### config.mk
export PLATFORM = asap7
export DESIGN_NAME = mem_instr_sequencer
export DESIGN_NICKNAME = d
export VERILOG_FILES = /design/src/rtl/mem_instr_sequencer.sv
export SDC_FILE = /design/constraint.sdc
export NUM_CORES = 1
export LEC_CHECK = 0
export ABC_CLOCK_PERIOD_IN_PS = 640
export BUFFER_PORTS_ARGS = -buffer_cell BUFx2_ASAP7_75t_R
export CAP_MARGIN = 15
export CORE_MARGIN = 0.5
export CORE_UTILIZATION = 55
export CORNER = TC
export DETAILED_ROUTE_END_ITERATION = 6
export HOLD_SLACK_MARGIN = 3.0
export PLACE_DENSITY_LB_ADDON = 0.1
export REMOVE_ABC_BUFFERS = 1
export SYNTH_ARGS = -nofsm -noshare
export SYNTH_HDL_FRONTEND = slang
export SYNTH_SLANG_ARGS = --single-unit
### constraint.sdc
# times in ps, capacitances in fF
create_clock -name CLK -period 640 [get_ports CLK]
set_input_delay 128 -clock CLK [delete_from_list [all_inputs] [get_ports CLK]]
set_output_delay 128 -clock CLK [all_outputs]
set_load 2 [all_outputs]
### src/rtl/mem_instr_sequencer.sv
// Instruction sequencer: fetches ROM words, issues read/shift commands, stalls on wfi, rewinds on loop.
// Optional macro MEM_SEQ_PERF_CNT_EN builds the STALL_CYCLES performance counter.
module mem_instr_sequencer #(
  parameter int INSTR_WIDTH = 56,
  parameter int ADDR_WIDTH  = 6,
  parameter int MASK_WIDTH  = 4,
  parameter int SHIFT_WIDTH = 4,
  parameter int ITER_WIDTH  = 16
) (
  input  logic                   CLK,
  input  logic                   RESET_N,
  input  logic                   START,
  input  logic [ITER_WIDTH-1:0]  NUM_ITER,
  output logic [ADDR_WIDTH-1:0]  ROM_ADDRESS,
  output logic                   ROM_ENABLE,
  input  logic [INSTR_WIDTH-1:0] ROM_DATA,
  output logic                   RD_VALID,
  output logic [MASK_WIDTH-1:0]  RD_MASK,
  input  logic                   RD_READY,
  output logic                   SH_VALID,
  output logic [SHIFT_WIDTH-1:0] SH_AMOUNT,
  output logic [INSTR_WIDTH-9:0] SH_LANE_SEL,
  input  logic                   SH_READY,
  input  logic                   WFI_RELEASE,
  output logic                   BUSY,
  output logic                   DONE,
  output logic [ITER_WIDTH-1:0]  ITER_COUNT,
  output logic                   ERR_ILLEGAL,
  output logic [31:0]            STALL_CYCLES
);

  localparam logic [3:0] OP_READ  = 4'b0000;
  localparam logic [3:0] OP_SHIFT = 4'b0101;
  localparam logic [3:0] OP_WFI   = 4'b0110;
  localparam logic [3:0] OP_LOOP  = 4'b0111;

  typedef enum logic [2:0] {
    S_IDLE, S_FETCH, S_DECODE, S_ISSUE_RD, S_ISSUE_SH, S_WFI, S_LOOP
  } state_t;

  state_t state, next_state;

  logic [ADDR_WIDTH-1:0]  pc, pc_next, pc_inc;
  logic [ITER_WIDTH-1:0]  num_iter, num_iter_next;
  logic [ITER_WIDTH-1:0]  iter_count, iter_next, iter_inc;
  logic                   err, err_next;
  logic                   rd_valid, rd_valid_next;
  logic [MASK_WIDTH-1:0]  rd_mask, rd_mask_next;
  logic                   sh_valid, sh_valid_next;
  logic [SHIFT_WIDTH-1:0] sh_amount, sh_amount_next;
  logic [INSTR_WIDTH-9:0] sh_lane, sh_lane_next;
  logic                   rom_enable, rom_enable_next;
  logic                   busy, busy_next;
  logic                   done, done_next;
  logic [3:0]             opcode;
  logic                   last_iter;
  logic                   accept_start;

  assign opcode       = ROM_DATA[7:4];
  assign pc_inc       = pc + ADDR_WIDTH'(1);
  assign iter_inc     = iter_count + ITER_WIDTH'(1);
  assign last_iter    = (num_iter != '0) && (iter_inc == num_iter);
  // DONE cycle is already IDLE, so a coincident START must be rejected here.
  assign accept_start = (state == S_IDLE) && START && !done;

  always_ff @(posedge CLK) begin
    if (!RESET_N) begin
      state      <= S_IDLE;
      pc         <= '0;
      num_iter   <= '0;
      iter_count <= '0;
      err        <= 1'b0;
      rd_valid   <= 1'b0;
      rd_mask    <= '0;
      sh_valid   <= 1'b0;
      sh_amount  <= '0;
      sh_lane    <= '0;
      rom_enable <= 1'b0;
      busy       <= 1'b0;
      done       <= 1'b0;
    end else begin
      state      <= next_state;
      pc         <= pc_next;
      num_iter   <= num_iter_next;
      iter_count <= iter_next;
      err        <= err_next;
      rd_valid   <= rd_valid_next;
      rd_mask    <= rd_mask_next;
      sh_valid   <= sh_valid_next;
      sh_amount  <= sh_amount_next;
      sh_lane    <= sh_lane_next;
      rom_enable <= rom_enable_next;
      busy       <= busy_next;
      done       <= done_next;
    end
  end

  always_comb begin
    next_state = state;
    case (state)
      S_IDLE:     if (accept_start) next_state = S_FETCH;
      S_FETCH:    next_state = S_DECODE;
      S_DECODE: begin
        case (opcode)
          OP_READ:  next_state = S_ISSUE_RD;
          OP_SHIFT: next_state = S_ISSUE_SH;
          OP_WFI:   next_state = S_WFI;
          OP_LOOP:  next_state = S_LOOP;
          default:  next_state = S_FETCH;
        endcase
      end
      S_ISSUE_RD: if (RD_READY) next_state = S_FETCH;
      S_ISSUE_SH: if (SH_READY) next_state = S_FETCH;
      S_WFI:      if (WFI_RELEASE) next_state = S_FETCH;
      S_LOOP:     next_state = last_iter ? S_IDLE : S_FETCH;
      default:    next_state = S_IDLE;
    endcase
  end

  // Every output is a register; this block computes their next values from next_state.
  always_comb begin
    pc_next        = pc;
    num_iter_next  = num_iter;
    iter_next      = iter_count;
    err_next       = err;
    rd_mask_next   = rd_mask;
    sh_amount_next = sh_amount;
    sh_lane_next   = sh_lane;
    case (state)
      S_IDLE: begin
        if (accept_start) begin
          pc_next       = '0;
          num_iter_next = NUM_ITER;
          iter_next     = '0;
          err_next      = 1'b0;
        end
      end
      S_DECODE: begin
        if (opcode == OP_READ) rd_mask_next = ROM_DATA[MASK_WIDTH-1:0];
        if (opcode == OP_SHIFT) begin
          sh_amount_next = ROM_DATA[SHIFT_WIDTH-1:0];
          sh_lane_next   = ROM_DATA[INSTR_WIDTH-1:8];
        end
        if (next_state == S_FETCH) begin
          err_next = 1'b1;
          pc_next  = pc_inc;
        end
      end
      S_ISSUE_RD, S_ISSUE_SH, S_WFI: begin
        if (next_state == S_FETCH) pc_next = pc_inc;
      end
      S_LOOP: begin
        iter_next = iter_inc;
        if (!last_iter) pc_next = '0;
      end
      default: ;
    endcase
    rom_enable_next = (next_state == S_FETCH);
    rd_valid_next   = (next_state == S_ISSUE_RD);
    sh_valid_next   = (next_state == S_ISSUE_SH);
    done_next       = (state == S_LOOP) && last_iter;
    busy_next       = (next_state != S_IDLE) || done_next;
  end

  assign ROM_ADDRESS = pc;
  assign ROM_ENABLE  = rom_enable;
  assign RD_VALID    = rd_valid;
  assign RD_MASK     = rd_mask;
  assign SH_VALID    = sh_valid;
  assign SH_AMOUNT   = sh_amount;
  assign SH_LANE_SEL = sh_lane;
  assign BUSY        = busy;
  assign DONE        = done;
  assign ITER_COUNT  = iter_count;
  assign ERR_ILLEGAL = err;

`ifdef MEM_SEQ_PERF_CNT_EN
  logic [31:0] stall_cycles;
  logic        stalled;

  assign stalled = ((state == S_ISSUE_RD) && !RD_READY) ||
                   ((state == S_ISSUE_SH) && !SH_READY) ||
                   ((state == S_WFI) && !WFI_RELEASE);

  // Saturating stall counter, cleared by an accepted START.
  always_ff @(posedge CLK) begin
    if (!RESET_N) begin
      stall_cycles <= '0;
    end else if (accept_start) begin
      stall_cycles <= '0;
    end else if (stalled && (stall_cycles != '1)) begin
      stall_cycles <= stall_cycles + 32'd1;
    end
  end

  assign STALL_CYCLES = stall_cycles;
`else
  assign STALL_CYCLES = '0;
`endif

endmodule
# After elaboration in Yosys (flattened, before gate mapping)
# Cells that the tools add are included.
# op_classes
mul	0
n_eq_ne	17
bitwise	0
shifts	0
n_reduce_logical	20
n_div	0
addsub	2
mux	16
order_cmp	0
# ops
cell	n
16-bit case mux with 2 select lines	1
3-bit case mux with 7 select lines	1
6-bit two-way mux	3
6-bit case mux with 3 select lines	1
16-bit by 1-bit adder with 16-bit output, second input constant	1
16-bit equality test	1
16-bit two-way mux	1
16-bit nonzero test	1
3-bit equality test, second input constant	4
4-bit by 3-bit equality test with 1-bit output, second input constant	3
3-bit two-way mux	4
3-bit case mux with 4 select lines	1
3-bit by 2-bit equality test with 1-bit output, second input constant	3
2-bit AND reduction	4
6-bit by 1-bit adder with 6-bit output, second input constant	1
3-bit by 1-bit equality test with 1-bit output, second input constant	2
2-bit inequality test, second input constant	3
3-bit nonzero test	2
1-bit logical AND	4
4-bit logical NOT	1
4-bit AND reduction	1
2-bit nonzero test	2
4-bit OR reduction	1
3-bit logical NOT	1
other kinds (6)	8
# totals
mem_bits_ro	0
regBits	103
mem_bits_rw	0
input_bits	78
output_inout_bits	116
memories	0
latchBits	0

# Depth between registers and ports, before layout
# Gate-level depths: netlist (run 1).
# depth
word_depth	8
mapped_depth	11
depth_no_buf	8

# Worst setup path after synthesis (run 1)
# No wires, ideal clock.
# synth_path
path_type	input -> register
startpoint	input port ROM_DATA[7]
endpoint	register pc[0] (netlist: ROM_ADDRESS[0])
arrival_time_ps	391.0
t_required_ps	619.9
cell_stages	8
slack_ps	228.9
cell_sequence	OR4x1 OR4x1 BUFx2 OA211x2 NAND2x1 OR3x1 OA21x2 OA211x2
# synth_via
elab_chain_cells	6
elab_cells_between_ends	9
classes_between	eq/ne (5); mux (2); reduce/logical (2)
# synth_lines
item	line	source
start: declaration	16	input logic [INSTR_WIDTH-1:0] ROM_DATA,
4-bit by 3-bit equality test with 1-bit output or 4-bit logical NOT (tied branches)	104	case (opcode)
3-bit case mux with 4 select lines *	104	
3-bit case mux with 7 select lines *	100	case (state)
3-bit by 1-bit equality test with 1-bit output *	144, 150	
2-bit by 1-bit inequality test with 1-bit output (no line) *	--	
4-bit AND reduction (no line) *	--	
end signal: assignment	83	pc <= pc_next;
end: declaration	43	logic [ADDR_WIDTH-1:0] pc, pc_next, pc_inc;
# Mark *: on every way between the ends. The rest lies on a longest branch, timed or not.
# A chain may end at the register's enable or synchronous reset.

# Final worst setup path (run 1)
# layout_path
startpoint	register iter_count[2] (netlist: ITER_COUNT[2])
endpoint	register busy (netlist: BUSY)
# layout_via
elab_chain_cells	7
elab_cells_between_ends	8
classes_between	add/sub (1); eq/ne (1); mux (2); reduce/logical (4)
# layout_lines
item	line	source
start: declaration	45	logic [ITER_WIDTH-1:0] iter_count, iter_next, iter_inc;
start signal: assignment	85	iter_count <= iter_next;
16-bit by 1-bit adder with 16-bit output *	61	assign iter_inc = iter_count + ITER_WIDTH'(1);
16-bit equality test *	62	assign last_iter = (num_iter != '0) && (iter_inc == num_iter);
1-bit logical AND *	62	
1-bit two-way mux	115	S_LOOP: next_state = last_iter ? S_IDLE : S_FETCH;
3-bit case mux with 7 select lines	100	
3-bit nonzero test	162	busy_next = (next_state != S_IDLE) || done_next;
1-bit logical OR *	162	
end signal: assignment	93	busy <= busy_next;
end: declaration	53	logic busy, busy_next;
# Marks and branches as above.

==> impl_metrics.tcl, run 1 <==
set metrics [dict create \
    grt_pass1_vias 5252 \
    drtIter0Drc 149 \
    place_inst 826 \
    core_um2 136 \
    htree_levels 3 \
    vias 5550 \
    cts_buffers 9 \
    async_flop_share_pct 0 \
    ys_warn_count 1 \
    avgSynthCellArea_um2 0.124 \
    clock-sinks 103 \
    dr.pass1.iters 3 \
    drcViolationCount 0 \
    cts.clk_slew.worst_paths_ps 28 \
    critPathArrivalTime_ps 548 \
    syn_area_um2 76.3 \
    min_period_ps 486 \
    wirelength_mm 1.46 \
    wl_per_cell_um 1.73 \
    finalSetupTns_ps 0 \
    hold_path_class "reg -> reg" \
    worstMarginPinSlew_ps 183 \
    clkLatencyLatePin_ps 67 \
    slew_viol_final 0 \
    rows 43 \
    setup_violations 0 \
    cts_tree "built" \
    ant_nets 0 \
    skew_ps 4.80 \
    root_buffer "BUFx4" \
    required_ps 702 \
    portBuffers 161 \
    grt_start_max_net_pins 84 \
    layout.nets 829 \
    worst_slack_ps 154 \
    startpoint_type "flop" \
    max_freq_mhz 2060 \
    p_leak_nw 83.4 \
    outcome "complete, no violations" \
    max-clock-path-buffers 2 \
    synth.distinct_cells 40 \
    synth.yosys.seq_area_share_pct 39.4 \
    power.density_nw_per_um2 4110 \
    die_y_um 12.8 \
    irDropWorstVdd_mv 1.69 \
    drive_gt1_share_pct 42.9 \
    track_usage_pct 10.9 \
    yosys_most_used_dff "DFFHQNx1" \
    netlist_instances 615 \
    hold_viol_final 0 \
    initial_core_util_pct 56.1 \
    cts_setup_buffers 0 \
    grt_pass1_wl_mm 2.33 \
    insertedDiodeCount 0 \
    ctsHoldBuffers 0 \
    area_growth_pct 15.7 \
    grt.overflow.total 0 \
    worstSetupPathType "reg -> reg" \
    nFillCells 722 \
    crit_path_max_incr_delay_ps 87 \
    routed_via_density 6.60 \
    dieArea_um2 163 \
    path_cells "OR5x1, OR3x1, XNOR2x2, AND5x1, AND5x2, OA21x2, NOR3x2, OR4x2" \
    worst_path_max_delay_cell "OR5x1" \
    cts_resized 0 \
    relSlewSlack_pct 42.9 \
    end_kind "flop" \
    cap_viol_max_count 0 \
    rsz0062_at_grt "false" \
    final_cells 841 \
    min_period_over_period_pct 75.9 \
    io_pins 194 \
    crit_fanout 14 \
    gp_congestion 0.553 \
    place_hpwl_mm 1.06 \
    die_x_um 12.8 \
    pre_cts_ws_ps 162 \
    synth-seq-cells 103 \
    finish.utilization_pct 64.9 \
]
-- worst max-delay path, delay by kind of cell, from the launching register on --
kind            cells  cell delay (ps)
simple gates        6              308
flops               1               83
compound gates      1               50
xor+xnor            1               36
-- cell usage in the layout (no fill, tap or decap), types with 8 or more instances in the layout --
master,instances
AND2x2,9
AND3x1,12
AO21x1,18
AOI21x1,9
BUFx2,162
BUFx4,9
DFFHQNx1,103
INVx1,103
NAND2x1,80
NOR2x1,14
OA211x2,84
OA21x2,12
OAI21x1,12
OR3x1,22
OR4x1,8
TIELOx1,32
XNOR2x2,14
-- worst paths after layout --
kind,start,endpoint,slack [ps],cells after the start
worst max-delay path,ITER_COUNT[2],BUSY,154,8
worst min-delay path,ROM_ADDRESS[5],ROM_ADDRESS[5],71,2
worst max register to register,ITER_COUNT[2],BUSY,154,8
worst min register to register,ROM_ADDRESS[5],ROM_ADDRESS[5],71,2
-- stage by stage --
step | power [mW] | hold slack (ps) | cell area [um^2]
2_1_floorplan | 0.249 | 67.2 | 72.0
3_3_place_gp | 0.265 | 70.0 | 86.7
3_5_place_dp | 0.265 | 70.5 | 86.7
4_1_cts | 0.363 | 70.8 | 88.3
5_1_grt | 0.372 | 72.4 | 88.3
6_report | 0.363 | 70.7 | 88.3
-- registers in the layout (all words and copies together) (netlist names) --
name,cells
BUSY,1
DONE,1
ERR_ILLEGAL,1
ITER_COUNT,16
RD_MASK,4
RD_VALID,1
ROM_ADDRESS,6
ROM_ENABLE,1
SH_AMOUNT,4
SH_LANE_SEL,48
SH_VALID,1
num_iter,16
state,3
-- area by class of cell --
class	count	area, um^2	share of cell area, %
Tap cell	86	2.51	2.84
Sequential cell	103	30.0	34.0
Timing Repair Buffer	165	12.1	13.8
Clock inverter	2	0.146	0.165
Inverter	103	4.51	5.10
Clock buffer	13	1.52	1.72
Multi-Input combinational cell	337	36.1	40.8
Tie cell	32	1.40	1.58
-- layer usage --
layer	global-route usage, %	wire length (um)	share of wire [%]
M5	4.32	69	4.7
M4	6.07	196	13
M2	24.0	534	37
M7	0	0	0
M3	19.8	656	45
M6	0	0	0
-- synth_stat cells (2+ instances only) --
library cell | instances | area [um^2]
OA21x2 | 12 | 1.22
OR4x1 | 8 | 0.816
OR2x4 | 5 | 0.583
BUFx3 | 2 | 0.175
AND4x1 | 4 | 0.408
OR2x2 | 4 | 0.350
NAND3x1 | 2 | 0.321
XOR2x2 | 4 | 0.642
BUFx6f | 6 | 0.875
OR5x1 | 2 | 0.233
OAI21x1 | 12 | 1.40
DFFHQNx1 | 103 | 30.0
OR3x1 | 22 | 1.92
AO21x1 | 18 | 1.57
OR4x2 | 5 | 0.583
XNOR2x2 | 14 | 2.25
AND5x1 | 3 | 0.350
NOR2x1 | 14 | 1.22
OA211x2 | 84 | 9.80
AOI21x1 | 9 | 1.05
INVx1 | 103 | 4.51
NAND2x1 | 80 | 7.00
NOR3x1 | 2 | 0.321
AND3x1 | 12 | 1.05
BUFx2 | 62 | 4.52
AND2x2 | 9 | 0.787
-- cell families (layout without fill, tap and decap cells) --
logic type	Yosys count	count (layout)	synth area share, %
XOR/XNOR	19	19	4.01
flip-flops	103	103	39.4
buffers and inverters	174	283	13.3
other	1	32	0.0573
adder cells (fa/ha/maj)	1	1	0.191
AO/OA/AOI/OAI	142	142	21.2
AND/OR/NAND/NOR	175	175	21.8
-- where the power goes --
part           internal [mW]  total [mW]  switching (mW)
Combinational         0.0283      0.0547          0.0264
Clock                 0.0442       0.106          0.0615
Sequential             0.196       0.202         0.00575
Power figures use the tool's default switching activity.
==> inputs of run 2 (changes only) <==
--- a/config.mk
+++ b/config.mk
@@ -5,11 +5,12 @@
 export SDC_FILE = /design/constraint.sdc
 export NUM_CORES = 1
 export LEC_CHECK = 0
-export ABC_CLOCK_PERIOD_IN_PS = 640
+export ABC_AREA = 1
+export ABC_CLOCK_PERIOD_IN_PS = 510
 export BUFFER_PORTS_ARGS = -buffer_cell BUFx2_ASAP7_75t_R
 export CAP_MARGIN = 15
 export CORE_MARGIN = 0.5
-export CORE_UTILIZATION = 55
+export CORE_UTILIZATION = 54
 export CORNER = TC
 export DETAILED_ROUTE_END_ITERATION = 6
 export HOLD_SLACK_MARGIN = 3.0
==> constraint.sdc (replaced) <==
# times in ps, capacitances in fF
create_clock -name CLK -period 510 [get_ports CLK]
set_input_delay 102 -clock CLK [delete_from_list [all_inputs] [get_ports CLK]]
set_output_delay 102 -clock CLK [all_outputs]
set_load 2 [all_outputs]
==> run 2 against run 1 <==
Compared with the run above: critical path type unchanged; critical endpoint is now ROM_ADDRESS[3]; routed wire length is 24% higher; setup slack worse by 94 ps; fmax is 8.1% higher; clock power is 27% higher.
==> impl_metrics.tcl, run 2 <==
set metrics [dict create \
    final_cell_mix "BUFx2, INVx1, DFFHQNx1, OA211x2, NAND2x1" \
    layout.nets 944 \
    initial_core_util_pct 55.0 \
    yosys_most_used_dff "DFFHQNx1" \
    track_usage_pct 12.1 \
    hold_viol_final 0 \
    power.density_nw_per_um2 4730 \
    finish.utilization_pct 63.4 \
    syn_area_um2 85.6 \
    grt.overflow.total 0 \
    grt_pass1_wl_mm 2.85 \
    min_period_over_period_pct 88.2 \
    cts_setup_buffers 0 \
    synth.largest_area_cell "DFFHQNx1" \
    p_clk_share_pct 29.0 \
    async_flop_share_pct 0 \
    drcViolationCount 0 \
    htree_levels 3 \
    outcome "complete, no violations" \
    ant_nets 0 \
    drtIter0Drc 123 \
    p_comb_share_pct 17.1 \
    pwr-share-seq_pct 53.9 \
    reg2reg_slack_ps 60 \
    hold_path_class "in -> reg" \
    p_leak_nw 91.8 \
    synth.distinct_cells 30 \
    ctsHoldBuffers 0 \
    clock-sinks 103 \
    setup_violations 0 \
    core_um2 156 \
    critPathLaunch "ITER_COUNT[1]" \
    placedInstanceArea_um2 96.9 \
    largest_reg_flops 48 \
    grt_pass1_vias 6308 \
    synth_most_common_cell "INVx1" \
    root_buffer "BUFx4" \
    worstSetupPathType "reg -> reg" \
    place_hpwl_mm 1.37 \
    final_area_um2 98.7 \
    io_pins 194 \
    p_switching_uw 138 \
    startpoint_type "flop" \
    synth_commonest_cells "INVx1, DFFHQNx1, BUFx2, OA211x2, NAND2x1" \
    irDropWorstVdd_mv 1.81 \
    final_common_cell "BUFx2" \
    synth.yosys.seq_area_share_pct 35.1 \
    crit_fanout 7 \
    grt_busiest_layer "M2" \
    slew_viol_final 0 \
    end_kind "flop" \
    rsz0062_at_grt "false" \
    worstMarginPinSlew_ps 167 \
    synth-seq-cells 103 \
    grtUsagem3_pct 24.1 \
    critPathCapture "ROM_ADDRESS[3]" \
    synthTopCellsByArea "DFFHQNx1, OA211x2, INVx1" \
    m2_usage_pct 25.5 \
    routed_via_density 6.73 \
    cts_resized 0 \
    drive_gt1_share_pct 38.3 \
    dieArea_um2 185 \
    netlist_instances 723 \
    die_x_um 13.6 \
    min_period_ps 450 \
    ys_warn_count 1 \
    skew_ps 5.77 \
    clkLatencyLatePin_ps 68 \
    gp_congestion 0.570 \
    rows 46 \
    insertedDiodeCount 0 \
    relSlewSlack_pct 47.8 \
    avgSynthCellArea_um2 0.118 \
    cts.clk_slew.worst_paths_ps 32 \
    cts_tree "built" \
    cts_buffers 9 \
    die_y_um 13.6 \
    reg2reg_depth 14 \
    vias 6477 \
    max-clock-path-buffers 2 \
    critPathArrivalTime_ps 502 \
    p_int_uw 329 \
    grt_start_max_net_pins 57 \
    rr_startpoint "ITER_COUNT[1]" \
    r2r-end "ROM_ADDRESS[3]" \
    synthDominantCellAreaShare_pct 35.1 \
    dr.pass1.iters 4 \
    holdWs_ps 51.8 \
    wirelength_mm 1.80 \
    area_growth_pct 15.2 \
    required_ps 563 \
    grt_util_m4_pct 5.61 \
    cap_viol_max_count 0 \
    swShare_pct 29.6 \
    max_freq_mhz 2220 \
    portBuffers 161 \
    wl_per_cell_um 1.87 \
]
-- run 2: logic make-up after synthesis --
| group | Yosys count | share of synthesized area (%) |
|---|---|---|
| flip-flops | 103 | 35.1 |
| AND/OR/NAND/NOR | 232 | 26.5 |
| AO/OA/AOI/OAI | 161 | 21.3 |
| XOR/XNOR | 21 | 3.97 |
| buffers and inverters | 205 | 13.1 |
| other | 1 | 0.0511 |
-- run 2: critical path, stage by stage (launching register included) --
cell and delay, ps:
DFFHQNx1 79, NOR2x2 33, NAND2x2 30, NOR2x2 31, NAND2x2 29, XOR2x2 38
XOR2x1 28, NAND2x1 17, NOR2x1 13, NAND2x1 18, OAI21x1 16, AOI21x1 30
BUFx3 38, NAND3x1 14, AOI21x1 14
-- run 2: worst min path at each step --
stage                       from           end  slack (ps)  cells after the start
finish              NUM_ITER[12]  num_iter[12]          52                      2
global route        NUM_ITER[12]  num_iter[12]          47                      2
detailed placement   ERR_ILLEGAL   ERR_ILLEGAL          67                      2
global placement     ERR_ILLEGAL   ERR_ILLEGAL          67                      2
CTS                 NUM_ITER[12]  num_iter[12]          50                      2
floorplan            ERR_ILLEGAL   ERR_ILLEGAL          63                      2
-- run 2: final cells by class --
type,count,area (um^2)
clock buffers,12,1.27
clock inverters,4,0.452
fillers,871,56.9
inverters,137,6.02
multi-input cells,414,44.4
flip-flops and latches,103,30.0
well taps,92,2.68
tie cells,32,1.40
repair buffers,169,12.4
-- run 2: stage by stage --
stage	total power, mW	setup TNS, ps	cells	setup WS, ps
finish	0.467	0	963	60.4
CTS	0.468	0	963	60.4
floorplan	0.317	-1605	686	-35.2
global route	0.479	0	963	42.7
detailed placement	0.342	0	947	66.3
global placement	0.341	0	947	74.3
-- run 2: power groups by stage --
stage | logic, mW | clock network (mW) | registers, mW
3_5_place_dp | 0.0793 | 0 | 0.262
4_1_cts | 0.0794 | 0.136 | 0.252
6_report | 0.0797 | 0.135 | 0.252
5_1_grt | 0.0835 | 0.143 | 0.252
2_1_floorplan | 0.0555 | 0 | 0.261
3_3_place_gp | 0.0786 | 0 | 0.262
-- run 2: layer usage --
layer / vias up / wire, um
M2: 3364 / 629
M4: 116 / 207
M1: 2577 / -
M7: - / 0
M3: 420 / 884
M6: 0 / 0
M5: 0 / 80
==> inputs of run 3 (changes only) <==
--- a/config.mk
+++ b/config.mk
@@ -10,7 +10,7 @@
 export BUFFER_PORTS_ARGS = -buffer_cell BUFx2_ASAP7_75t_R
 export CAP_MARGIN = 15
 export CORE_MARGIN = 0.5
-export CORE_UTILIZATION = 54
+export CORE_UTILIZATION = 50
 export CORNER = TC
 export DETAILED_ROUTE_END_ITERATION = 6
 export HOLD_SLACK_MARGIN = 3.0
==> run 3 against run 2 <==
Compared with the run above: clock skew increased by 0.41 ps; register-to-register slack got worse by 15 ps; clock power increased by 24%; first-iteration DRC count decreased by 11%; final cell count increased by 0.31%; sequential power about the same; highest routed layer unchanged.
==> impl_metrics.tcl, run 3 (synthesis results as in run 2) <==
set metrics [dict create \
    outcome "complete, no violations" \
    hold_viol_final 0 \
    grt_pass1_wl_mm 2.83 \
    portBuffers 161 \
    rr_startpoint "ITER_COUNT[1]" \
    irDropWorstVdd_mv 2.22 \
    drcViolationCount 0 \
    wirelength_mm 1.76 \
    routed_via_density 6.69 \
    setup_violations 0 \
    place_hpwl_mm 1.33 \
    reg2reg_slack_ps 45 \
    rsz0062_at_grt "false" \
    core_um2 169 \
    crit_fanout 6 \
    die_y_um 14.1 \
    worstSetupPathType "reg -> reg" \
    cts.clk_slew.worst_paths_ps 34 \
    initial_core_util_pct 50.8 \
    drtIter0Drc 110 \
    cts_resized 0 \
    area_growth_pct 16.5 \
    critPathArrivalTime_ps 516 \
    min_period_over_period_pct 91.1 \
    end_kind "flop" \
    multiInputGateArea_um2 44.4 \
    final_cell_mix "BUFx2, INVx1, DFFHQNx1, OA211x2, NAND2x1" \
    relSlewSlack_pct 51.1 \
    dr.pass1.iters 3 \
    layout.nets 944 \
    nFillCells 934 \
    wl_per_cell_um 1.82 \
    min_path_cells 2 \
    rows 48 \
    worst_slack_ps 45.3 \
    power_uw 499 \
    largest_reg_flops 48 \
    dieArea_um2 198 \
    clkLatencyLatePin_ps 69 \
    die_x_um 14.1 \
    vias 6458 \
    track_usage_pct 11.1 \
    io_pins 194 \
    worstMarginPinSlew_ps 156 \
    drive_gt1_share_pct 38.3 \
    final_common_cell "BUFx2" \
    hold_path_end "num_iter[2]" \
    max-clock-path-buffers 2 \
    min_from "NUM_ITER[2]" \
    cts_setup_buffers 0 \
    p_leak_nw 92.9 \
    required_ps 561 \
    power.density_nw_per_um2 5000 \
    grt_pass1_vias 6224 \
    max_freq_mhz 2150 \
    min_period_ps 465 \
    insertedDiodeCount 0 \
    clock-sinks 103 \
    cap_viol_max_count 0 \
    startpoint_type "flop" \
    grt_start_max_net_pins 57 \
    pre_cts_ws_ps 55.5 \
    r2r-end "ROM_ADDRESS[0]" \
    grt.overflow.total 0 \
    cts_buffers 9 \
    htree_levels 3 \
    slew_viol_final 0 \
    hold_path_class "in -> reg" \
    cts_tree "built" \
    skew_ps 6.18 \
    root_buffer "BUFx4" \
    ctsHoldBuffers 0 \
    seqCellArea_um2 30.0 \
    gp_congestion 0.563 \
    reg2reg_depth 14 \
    ant_nets 0 \
]
==> run 3: area by class of cell <==
cell class | count | area share [%]
multi-input cells | 414 | 44.5
flip-flops and latches | 103 | 30.1
repair buffers | 169 | 12.5
inverters | 137 | 6.04
well taps | 96 | 2.81
clock buffers | 11 | 1.80
tie cells | 32 | 1.40
clock inverters | 4 | 0.921
==> run 3: critical path, stage by stage (launching register included) <==
cell and delay (ps):
DFFHQNx1 79, NOR2x2 33, NAND2x2 30, NOR2x2 31, NAND2x2 28, XOR2x2 38
XOR2x1 28, NAND2x1 17, NOR2x1 15, NAND2x1 19, OAI21x1 16, AOI21x1 44
BUFx3 39, NAND3x1 12, AOI21x1 14
==> run 3: per-layer routing <==
metal / GRT usage [%] / vias up / share of wire, % / wire length (um)
M3: 20.2 / 437 / 44 / 781
M7: 0 / - / 0 / 0
M2: 26.6 / 3343 / 41 / 728
M6: 0 / 0 / 0 / 0
M1: - / 2578 / - / -
M4: 3.93 / 100 / 10 / 184
M5: 3.63 / 0 / 3.8 / 67
==> run 3: worst max-delay path by stage <==
stage | startpoint | end | slack, ps | cells after the start
6_report | ITER_COUNT[1] | ROM_ADDRESS[0] | 45 | 14
5_1_grt | ITER_COUNT[1] | ROM_ADDRESS[2] | 29 | 14
4_1_cts | ITER_COUNT[1] | ROM_ADDRESS[1] | 46 | 14
3_5_place_dp | ITER_COUNT[1] | ROM_ADDRESS[2] | 56 | 14
3_3_place_gp | ITER_COUNT[1] | ROM_ADDRESS[0] | 64 | 14
2_1_floorplan | state[0] | SH_AMOUNT[0] | -35 | 6
==> run 3: where the power goes <==
part	switching (mW)	leakage, nW	internal (mW)
clock	0.0907	3.14	0.0774
combinational	0.0442	67.1	0.0345
sequential	0.00735	22.7	0.244
total	0.142	92.9	0.356
==> run 3: stage by stage <==
| stage | area, um^2 | TNS, ps | util [%] | hold WS [ps] | cells |
|---|---|---|---|---|---|
| after floorplan | 81.8 | -1605 | - | 62.6 | 686 |
| after global placement | 97.1 | 0 | 57.5 | 65.2 | 951 |
| after detailed placement | 97.1 | 0 | 57.5 | 66.1 | 951 |
| after CTS | 99.8 | 0 | 59.2 | 48.5 | 966 |
| after global routing | 99.8 | 0 | 59.2 | 45.8 | 966 |
| final | 99.8 | 0 | 59.2 | 50.3 | 966 |
